===== src/rtl/uart_tx_arbiter.sv =====
// Round-robin owner selection for one shared UART_TX: a winner keeps the serializer for a whole frame (optional ID header first).
// Byte accepted on N is strobed on N+1; ready only while the serializer is idle, and the next byte comes no earlier than 2 clocks after i_TX_Done.
module uart_tx_arbiter #(
   parameter int NUM_REQ   = 4,
   parameter int HEADER_EN = 1
) (
   input  logic                   i_Clock,
   input  logic                   i_Rst,
   input  logic [NUM_REQ-1:0]     i_Req_Valid,
   input  logic [8*NUM_REQ-1:0]   i_Req_Byte,
   input  logic [NUM_REQ-1:0]     i_Req_Last,
   output logic [NUM_REQ-1:0]     o_Req_Ready,
   output logic                   o_TX_DV,
   output logic [7:0]             o_TX_Byte,
   input  logic                   i_TX_Active,
   input  logic                   i_TX_Done,
   output logic [NUM_REQ-1:0]     o_Grant,
   output logic                   o_Busy
);

   localparam int IDX_W = $clog2(NUM_REQ);

   typedef enum logic [2:0] {S_IDLE, S_HDR, S_DATA, S_LOAD, S_WAIT} state_t;

   state_t             r_state, w_state_nxt;
   logic [IDX_W-1:0]   r_rr_ptr, w_rr_ptr_nxt;
   logic [IDX_W-1:0]   r_gnt_idx, w_gnt_idx_nxt;
   logic [IDX_W-1:0]   w_win_idx, w_idx, w_rr_next;
   logic [NUM_REQ-1:0] r_grant, w_grant_nxt;
   logic               r_last, w_last_nxt;
   logic               r_tx_dv, w_tx_dv_nxt;
   logic [7:0]         r_tx_byte, w_tx_byte_nxt;
   logic [7:0]         w_lane_byte, w_hdr_byte;
   logic               w_any_req, w_lane_valid, w_lane_last, w_accept;

   // First requester at or above rr_ptr, wrapping around.
   always_comb begin
      w_any_req = 1'b0;
      w_win_idx = '0;
      w_idx     = '0;
      for (int i = 0; i < NUM_REQ; i++) begin
         w_idx = IDX_W'((int'(r_rr_ptr) + i) % NUM_REQ);
         if (!w_any_req && i_Req_Valid[w_idx]) begin
            w_any_req = 1'b1;
            w_win_idx = w_idx;
         end
      end
   end

   always_comb begin
      w_lane_byte = '0;
      for (int n = 0; n < NUM_REQ; n++) begin
         if (r_grant[n]) w_lane_byte = i_Req_Byte[8*n +: 8];
      end
   end

   assign w_lane_valid = |(i_Req_Valid & r_grant);
   assign w_lane_last  = |(i_Req_Last & r_grant);
   assign o_Req_Ready  = (r_state == S_DATA && !i_TX_Active) ? r_grant : '0;
   assign w_accept     = (r_state == S_DATA) && !i_TX_Active && w_lane_valid;
   assign w_rr_next    = (r_gnt_idx == IDX_W'(NUM_REQ - 1)) ? '0 : r_gnt_idx + 1'b1;
   assign w_hdr_byte   = 8'hA0 | 8'(r_gnt_idx);

   always_comb begin
      w_state_nxt   = r_state;
      w_rr_ptr_nxt  = r_rr_ptr;
      w_gnt_idx_nxt = r_gnt_idx;
      w_grant_nxt   = r_grant;
      w_last_nxt    = r_last;
      w_tx_byte_nxt = r_tx_byte;
      w_tx_dv_nxt   = 1'b0;
      case (r_state)
         S_IDLE: begin
            if (w_any_req) begin
               w_gnt_idx_nxt = w_win_idx;
               w_grant_nxt   = NUM_REQ'(1) << w_win_idx;
               w_state_nxt   = (HEADER_EN != 0) ? S_HDR : S_DATA;
            end
         end
         S_HDR: begin
            if (!i_TX_Active) begin
               w_tx_byte_nxt = w_hdr_byte;
               w_tx_dv_nxt   = 1'b1;
               w_last_nxt    = 1'b0;
               w_state_nxt   = S_WAIT;
            end
         end
         S_DATA: begin
            if (w_accept) begin
               w_tx_byte_nxt = w_lane_byte;
               w_last_nxt    = w_lane_last;
               w_tx_dv_nxt   = 1'b1;
               w_state_nxt   = S_LOAD;
            end
         end
         S_LOAD: w_state_nxt = S_WAIT;
         S_WAIT: begin
            if (i_TX_Done) begin
               if (r_last) begin
                  w_grant_nxt  = '0;
                  w_rr_ptr_nxt = w_rr_next;
                  w_state_nxt  = S_IDLE;
               end else begin
                  w_state_nxt  = S_DATA;
               end
            end
         end
         default: w_state_nxt = S_IDLE;
      endcase
   end

   always_ff @(posedge i_Clock or posedge i_Rst) begin
      if (i_Rst) begin
         r_state   <= S_IDLE;
         r_rr_ptr  <= '0;
         r_gnt_idx <= '0;
         r_grant   <= '0;
         r_last    <= 1'b0;
         r_tx_dv   <= 1'b0;
         r_tx_byte <= 8'h00;
      end else begin
         r_state   <= w_state_nxt;
         r_rr_ptr  <= w_rr_ptr_nxt;
         r_gnt_idx <= w_gnt_idx_nxt;
         r_grant   <= w_grant_nxt;
         r_last    <= w_last_nxt;
         r_tx_dv   <= w_tx_dv_nxt;
         r_tx_byte <= w_tx_byte_nxt;
      end
   end

   assign o_TX_DV   = r_tx_dv;
   assign o_TX_Byte = r_tx_byte;
   assign o_Grant   = r_grant;
   assign o_Busy    = (r_state != S_IDLE);

endmodule


===== config.mk =====
export PLATFORM = asap7
export DESIGN_NAME = uart_tx_arbiter
export DESIGN_NICKNAME = d
export VERILOG_FILES = /design/src/rtl/uart_tx_arbiter.sv
export SDC_FILE = /design/constraint.sdc
export NUM_CORES = 1
export LEC_CHECK = 0
export BUFFER_PORTS_ARGS = -buffer_cell BUFx2_ASAP7_75t_R
export CORE_ASPECT_RATIO = 1.1
export CORE_MARGIN = 2
export CORE_UTILIZATION = 54
export CORNER = BC
export CTS_CLUSTER_DIAMETER = 20
export DETAILED_ROUTE_END_ITERATION = 8
export PLACE_DENSITY = 0.86
export SLEW_MARGIN = 10
export SYNTH_ARGS = -nofsm -noshare
export SYNTH_HDL_FRONTEND = slang
export SYNTH_SLANG_ARGS = --single-unit

===== constraint.sdc =====
# times in ps, capacitances in fF
create_clock -name i_Clock -period 310 [get_ports i_Clock]
set_input_delay 31 -clock i_Clock [delete_from_list [all_inputs] [get_ports i_Clock]]
set_output_delay 31 -clock i_Clock [all_outputs]
set_load 0.5 [all_outputs]

Word level (Yosys, flattened, before mapping)
Index checks and enable logic that the tools add are counted.
- register bits after elaboration: 21
- input bits: 44
- output and inout port bits: 18
- word-level logic and storage cells: 89
- add/subtract/negate cells: 4
- $lt $le $gt $ge: 4
- eq/ne operators: 10
- shift-type cells: 1
- mux-type cells: 41
- bitwise gates (word level): 2
- reduce and logical (&&, ||, !) cells: 20
- operators with widths (operator ; number):
    2-to-1 mux 8 bit ; 6
    2-to-1 mux 4 bit ; 4
    case mux 8 bit (2 select lines) ; 1
    case mux 3 bit (5 select lines) ; 1
    < comparator 2 x 3 -> 1 bit, second input constant ; 4
    2-to-1 mux 1 bit ; 12
    2-to-1 mux 2 bit ; 6
    2-to-1 mux 3 bit ; 4
    != test 2 bit, second input constant ; 5
    bitwise AND 4 bit ; 2
    binary-select mux 1 bit (select 2 bit) ; 4
    case mux 4 bit (2 select lines) ; 1
    AND reduction 4 bit ; 2
    OR reduction 4 bit ; 2
    == test 3 x 2 -> 1 bit, second input constant ; 2
    AND reduction 3 bit ; 2
    logical AND 1 bit ; 5
    adder 2 x 1 -> 2 bit, second input constant ; 2
    adder 2 bit, second input constant ; 2
    logical NOT 1 bit ; 4
    case mux 1 bit (2 select lines) ; 2
    nonzero test 2 bit ; 2
    left shift 1 x 2 -> 4 bit, first input constant ; 1
    == test 3 x 1 -> 1 bit, second input constant ; 1
    other kinds (5) ; 5

Logic depth before layout (Yosys ltp)
Gate-level depths: netlist of run 1.
- word-level depth: 15
- mapped depth: 7
- mapped depth without buffers: 6

Worst setup path before layout of run 1
No wires, ideal clock.
- path type: register to register
- start point: register r_state[0]
- end point: register r_tx_byte[5], in the netlist o_TX_Byte[5]
- data arrival time: 169.3 ps
- data required time: 295.3 ps
- path slack: 126.1 ps
- cell stages (with the launch flop): 7
- period minus slack after synthesis: 183.9 ps
- cells stage by stage: DFFASRHQNx1 AND2x2 NAND2x1 OR2x6 OR2x2 BUFx2 OA22x2
- cells in the longest elaborated chain, start to end: 5
- ends and longest elaborated chain (element ; line ; RTL):
    start: declaration ; 25 ; state_t r_state, w_state_nxt;
    start signal: assignment ; 122 ; r_state <= w_state_nxt;
    == test 3 x 2 -> 1 bit ; 60, 72 ;
    logical AND 1 bit (2 in series) ; 60 ; assign w_accept = (r_state == S_DATA) && !i_TX_Active && w_lane_valid;
    != test 2 bit (no source line) ; n/a ;
    AND reduction 3 bit (no source line) ; n/a ;
    end signal: assignment ; 128 ; r_tx_byte <= w_tx_byte_nxt;
    end: declaration ; 32 ; logic [7:0] r_tx_byte, w_tx_byte_nxt;
Parallel ways exist; a longest one is shown, timed or not.
A chain may end at the register's enable or synchronous reset.

Worst setup path in the final report of run 1
- start point: register r_state[2]
- end point: output o_Req_Ready[3]
- cells in the longest elaborated chain, start to end: 3
- ends and longest elaborated chain (element ; line ; RTL):
    == test 3 x 2 -> 1 bit ; 59 ; assign o_Req_Ready = (r_state == S_DATA && !i_TX_Active) ? r_grant : '0;
    logical AND 1 bit ; 59 ;
    2-to-1 mux 4 bit ; 59 ;
    end: declaration ; 12 ; output logic [NUM_REQ-1:0] o_Req_Ready,
Every way passes these cells.

==> impl_metrics.json, run 1 <==
{
  "nets": 279,
  "wl_m4_um": 61,
  "fin_setup_tns_ps": 0,
  "wl_m2_um": 167,
  "wl_per_cell_um": 1.99,
  "clk_path_buf_depth": 2,
  "htree_levels": 1,
  "finalCriticalPeriod_ps": 239,
  "yosysSeqAreaShare_pct": 37.3,
  "drt_wl_total_um": 556,
  "die_w_um": 9.99,
  "dp_hpwl_um": 476,
  "finClkSkew_ps": 2.43,
  "grt_max_degree": 22,
  "peakVddDrop_uv": 15700,
  "syn_inst": 158,
  "netlist_top_cells_count": "INVx1 (25), DFFASRHQNx1 (21), AO21x1 (12)",
  "r2r-end": "o_TX_Byte[1]$_DFFE_PP0P_",
  "vias": 1841,
  "synthFlopType": "DFFASRHQNx1",
  "grt_pass1_vias": 1760,
  "synth.area.top_cells": "DFFASRHQNx1 (37%), OAI22x1 (6.2%), OA211x2 (6.0%), AO221x1 (5.5%), INVx1 (5.1%)",
  "cts_tree": "done",
  "slew_violations": 0,
  "core_um2": 36.6,
  "syn2layout_area_growth_pct": 28.3,
  "cp-start-kind": "flip-flop",
  "drv_cap": 0,
  "grtUsageTotal_pct": 6.48,
  "ant_nets": 0,
  "reg2reg_slack_ps": 73,
  "layout-drive-gt1-share_pct": 42.3,
  "synthArstFlopShare_pct": 100,
  "crit_type": "flip-flop to primary output",
  "finalHoldViolations": 0,
  "path_clk_slew_ps": 26,
  "synth_area_um2": 21.3,
  "die_area_um2": 106,
  "worst_setup_path_end_kind": "primary output",
  "cts_root_buf": "BUFx2",
  "ff2ff_path_depth": 6,
  "synth-seq-cells": 21,
  "min_to": "o_TX_Byte[2]$_DFFE_PP0P_",
  "grt_pass1_wl_um": 883,
  "cts_setup_buffers": 0,
  "outcome": "complete, no violations",
  "ios": 62,
  "diodes": 0,
  "drt-initial-drc-count": 29,
  "clk_latency_ps": 34,
  "min_path_cells": 3,
  "ys_warn_count": 1,
  "yosysMostFrequentCell": "INVx1",
  "arrival_ps": 208,
  "worstHoldStart": "i_Req_Byte[26]",
  "critPathMaxFanout": 11,
  "dr.pass1.iters": 2,
  "fmax_mhz": 4190,
  "route.m3.wl_um": 264,
  "die_h_um": 10.6,
  "vias_per_cell": 6.58,
  "gp_congestion": 0.523,
  "fin_hold_ws_ps": 8.25,
  "cts_sinks": 21,
  "overflow": 0,
  "cts_resized": 0,
  "yosysUniqueCellTypes": 34,
  "start_util_pct": 58.3,
  "cts-hold-fix-buffers": 0,
  "cts_made_buffers": 3,
  "syn_avg_cell_area_um2": 0.135,
  "rsz0062_at_grt": "false",
  "setup_viol": 0,
  "yosys.area.top_type": "DFFASRHQNx1",
  "portBuffers": 61,
  "hp-class": "input port to flip-flop",
  "cp_data_required_time_ps": 279,
  "relSlewSlack_pct": 60.5,
  "post-route-period-util_pct": 77.0,
  "worst_pin_slew_ps": 126,
  "rows": 23,
  "p_leak_nw": 12.7,
  "synth_top_area_share_pct": 37.3,
  "p_per_area_nw_per_um2": 21500,
  "drcViolationCount": 0,
  "rr_startpoint": "o_Grant[2]$_DFFE_PP0P_"
}
==> where the power goes <==
| group | total, mW | switching, mW | internal (mW) |
|---|---|---|---|
| Clock | 0.0480 | 0.0307 | 0.0173 |
| Combinational | 0.345 | 0.163 | 0.183 |
| Sequential | 0.196 | 0.0561 | 0.140 |
| Total | 0.589 | 0.250 | 0.340 |
==> cell families (layout without fill, tap and decap cells) <==
group                  Yosys count  in the layout  share of synthesized area [%]
AO/OA/AOI/OAI                   64             64                           36.3
XOR/XNOR                         1              1                          0.752
buffers and inverters           37             93                           10.7
flip-flops                      21             21                           37.3
other                            1             21                          0.205
AND/OR/NAND/NOR                 34             34                           14.7
==> final cells by class <==
| class | instances | area (µm²) |
|---|---|---|
| inverter | 27 | 1.27 |
| timing repair buffer | 62 | 4.53 |
| clock buffer | 4 | 0.292 |
| fill | 210 | 9.20 |
| multi-input combinational | 99 | 11.0 |
| tie | 21 | 0.919 |
| tap | 46 | 1.34 |
| sequential | 21 | 7.96 |
==> registers in the layout (all words and copies together) (netlist names) <==
register and flops:
r_rr_ptr 2, o_TX_DV 1, o_Grant 4, r_gnt_idx 2
o_TX_Byte 8, r_state 3, r_last 1
==> layout by cell type, fill, tap and decap left out, types with 4 or more instances in the layout <==
| cell type | instances |
|---|---|
| AO221x1 | 8 |
| DFFASRHQNx1 | 21 |
| NAND2x1 | 9 |
| INVx1 | 25 |
| BUFx2 | 65 |
| NOR2x1 | 10 |
| OAI22x1 | 9 |
| AOI21x1 | 7 |
| OA21x2 | 4 |
| AO21x1 | 12 |
| TIEHIx1 | 21 |
| OA211x2 | 11 |
| AND2x2 | 5 |
==> metrics by stage <==
step	utilization [%]	setup slack [ps]	cell area [µm²]	std cells	power, mW
floorplan	-	126	22.2	178	0.498
global placement	74.0	83.9	27.1	276	0.536
detailed placement	74.0	77.7	27.1	276	0.544
CTS	74.8	71.8	27.4	280	0.589
global route	74.8	62.6	27.4	280	0.614
finish	74.8	71.3	27.4	280	0.589
==> worst max-delay path, cell delays in order (launching register included) <==
cell and delay, ps:
DFFASRHQNx1 69, AND2x2 28, NAND2x1 22, OR2x6 27
NOR2x1 8, BUFx2 16
==> routing by layer <==
metal,share of wire (%),GRT usage [%]
M7,0,0
M6,0,0
M5,11,4.72
M4,11,2.49
M3,47,12.2
M2,30,12.4
==> worst max-delay path by stage <==
stage | start | end | cells past startpoint | slack (ps)
6_report | r_state[2]$_DFFE_PP0P_ | o_Req_Ready[3] | 5 | 71
3_5_place_dp | o_Grant[2]$_DFFE_PP0P_ | o_TX_Byte[0]$_DFFE_PP0P_ | 6 | 78
3_3_place_gp | o_Grant[2]$_DFFE_PP0P_ | o_TX_Byte[0]$_DFFE_PP0P_ | 6 | 84
5_1_grt | r_state[2]$_DFFE_PP0P_ | o_Req_Ready[2] | 5 | 63
4_1_cts | r_state[2]$_DFFE_PP0P_ | o_Req_Ready[3] | 5 | 72
2_1_floorplan | r_state[0]$_DFFE_PP0P_ | o_TX_Byte[5]$_DFFE_PP0P_ | 6 | 126
(Power assumes the default switching activity.)
==> run 2: changes to the inputs <==
Settings changed: CORE_UTILIZATION 54 to 51, PLACE_DENSITY 0.86 to 0.82.
Clock period 310 ps to 220 ps, I/O delays scaled along.
==> impl_metrics.json, run 2 (synthesis results as in run 1) <==
{
  "core_um2": 39.5,
  "post-route-period-util_pct": 95.6,
  "path_clk_slew_ps": 27,
  "layout_commonest_cell": "BUFx2",
  "gp_congestion": 0.554,
  "finalCriticalPeriod_ps": 210,
  "die_h_um": 10.8,
  "rows": 24,
  "nets": 291,
  "drt-initial-drc-count": 97,
  "fmax_mhz": 4750,
  "mostFrequentLayoutCells": "BUFx2 (69), INVx1 (25), DFFASRHQNx1 (21), TIEHIx1 (21), AO21x1 (12)",
  "vias": 1857,
  "die_w_um": 10.2,
  "critPathMaxFanout": 7,
  "dr.pass1.iters": 4,
  "timing.final.ws_setup_ps": 9.69,
  "ios": 62,
  "die_area_um2": 110,
  "grt_pass1_vias": 1724,
  "p_per_area_nw_per_um2": 31000,
  "crit_path_cell_trace": "INVx4 > NAND2x1 > OR2x6 > NOR2x1 > BUFx2",
  "worst_pin_slew_ps": 126,
  "crit_type": "flip-flop to primary output",
  "fin_setup_tns_ps": 0,
  "cp-start-kind": "flip-flop",
  "relSlewSlack_pct": 60.6,
  "cp_data_required_time_ps": 198,
  "ant_nets": 0,
  "worst_setup_path_end_kind": "primary output",
  "hp-class": "input port to flip-flop",
  "finClkSkew_ps": 3.16,
  "crit_path_top_delay_cell": "DFFASRHQNx1",
  "drcViolationCount": 0,
  "cts_sinks": 21,
  "htree_levels": 1,
  "max_stage_delay_ps": 67,
  "p_leak_nw": 13.7,
  "portBuffers": 61,
  "grt_pass1_wl_um": 843,
  "clk_path_buf_depth": 2,
  "grtUsageTotal_pct": 6.04,
  "wl_per_cell_um": 1.88,
  "multi_input_area_um2": 11.0,
  "cts_tree": "done",
  "layout-drive-gt1-share_pct": 45.1,
  "vias_per_cell": 6.32,
  "fill_cells": 226,
  "outcome": "complete, no violations",
  "finalHoldViolations": 0,
  "cts_root_buf": "BUFx2",
  "peakVddDrop_uv": 5010,
  "syn2layout_area_growth_pct": 33.9,
  "clk_latency_ps": 35,
  "fin_hold_ws_ps": 2.41,
  "drv_cap": 0,
  "place_ws_ps": 33.0,
  "seq_area_um2": 7.96,
  "largest_register_ffs": 8,
  "start_util_pct": 53.9,
  "dp_hpwl_um": 470,
  "cts_made_buffers": 3,
  "diodes": 0,
  "slew_violations": 0,
  "arrival_ps": 188,
  "overflow": 0,
  "grt_max_degree": 22,
  "setup_viol": 0,
  "drt_wl_total_um": 552,
  "cts_resized": 0,
  "rsz0062_at_grt": "false"
}
run 2: cell count changes in the layout (fill, tap and decap cells not counted):
cell    change
BUFx12      +1
BUFx2       +4
BUFx3       +7
run 2: power breakdown:
part / internal (mW) / leakage [nW] / switching, mW
clock: 0.0493 / 0.359 / 0.0446
combinational: 0.281 / 11.0 / 0.256
sequential: 0.197 / 2.32 / 0.0580
run 2: through the flow:
stage	total power, mW	util, %	area (µm²)	cells
detailed placement	0.782	69.7	27.6	283
finish	0.886	72.2	28.5	294
floorplan	0.702	-	22.2	178
global route	0.920	72.2	28.5	294
CTS	0.878	71.8	28.4	292
global placement	0.781	69.7	27.6	283
run 2: worst max-delay path: cells and delay by family, from the launching register on:
kind / cells / cell delay, ps
flops: 1 / 67
simple gates: 3 / 59
buf+inv: 2 / 25
run 2: final timing paths:
check	depth (start not counted)	endpoint	from	slack [ps]
max in group asynchronous	2	o_Grant[2]$_DFFE_PP0P_	i_Rst	184
max	5	o_Req_Ready[0]	r_state[1]$_DFFE_PP0P_	10
min reg2reg	1	o_TX_Byte[4]$_DFFE_PP0P_	o_TX_Byte[4]$_DFFE_PP0P_	39
min	3	o_TX_Byte[7]$_DFFE_PP0P_	i_Req_Byte[31]	2
max reg2reg	6	o_TX_Byte[7]$_DFFE_PP0P_	o_Grant[1]$_DFFE_PP0P_	31
min in group asynchronous	2	o_TX_Byte[0]$_DFFE_PP0P_	i_Rst	13
run 2: repair_timing:
action                     in CTS  in global routing
setup buffers                   0                  2
setup endpoints to repair       0                  3
hold endpoints to repair        5                  0
hold buffers                    5                  0
run 2: per-layer routing:
metal	part of all wire [%]	global-route usage, %	up-vias	wire length (µm)
M1	-	-	712	-
M2	30	12.0	954	167
M3	42	11.0	135	234
M4	12	2.37	54	64
M5	16	4.46	2	86
M6	0	0	0	0
M7	0	0	-	0
run 2: layout make-up:
cell class / count / share of cell area, %
Multi-Input combinational cell: 99 / 38.7
Clock buffer: 4 / 1.58
Timing Repair Buffer: 74 / 19.3
Tap cell: 48 / 4.90
Sequential cell: 21 / 27.9
Inverter: 27 / 4.44
Tie cell: 21 / 3.22
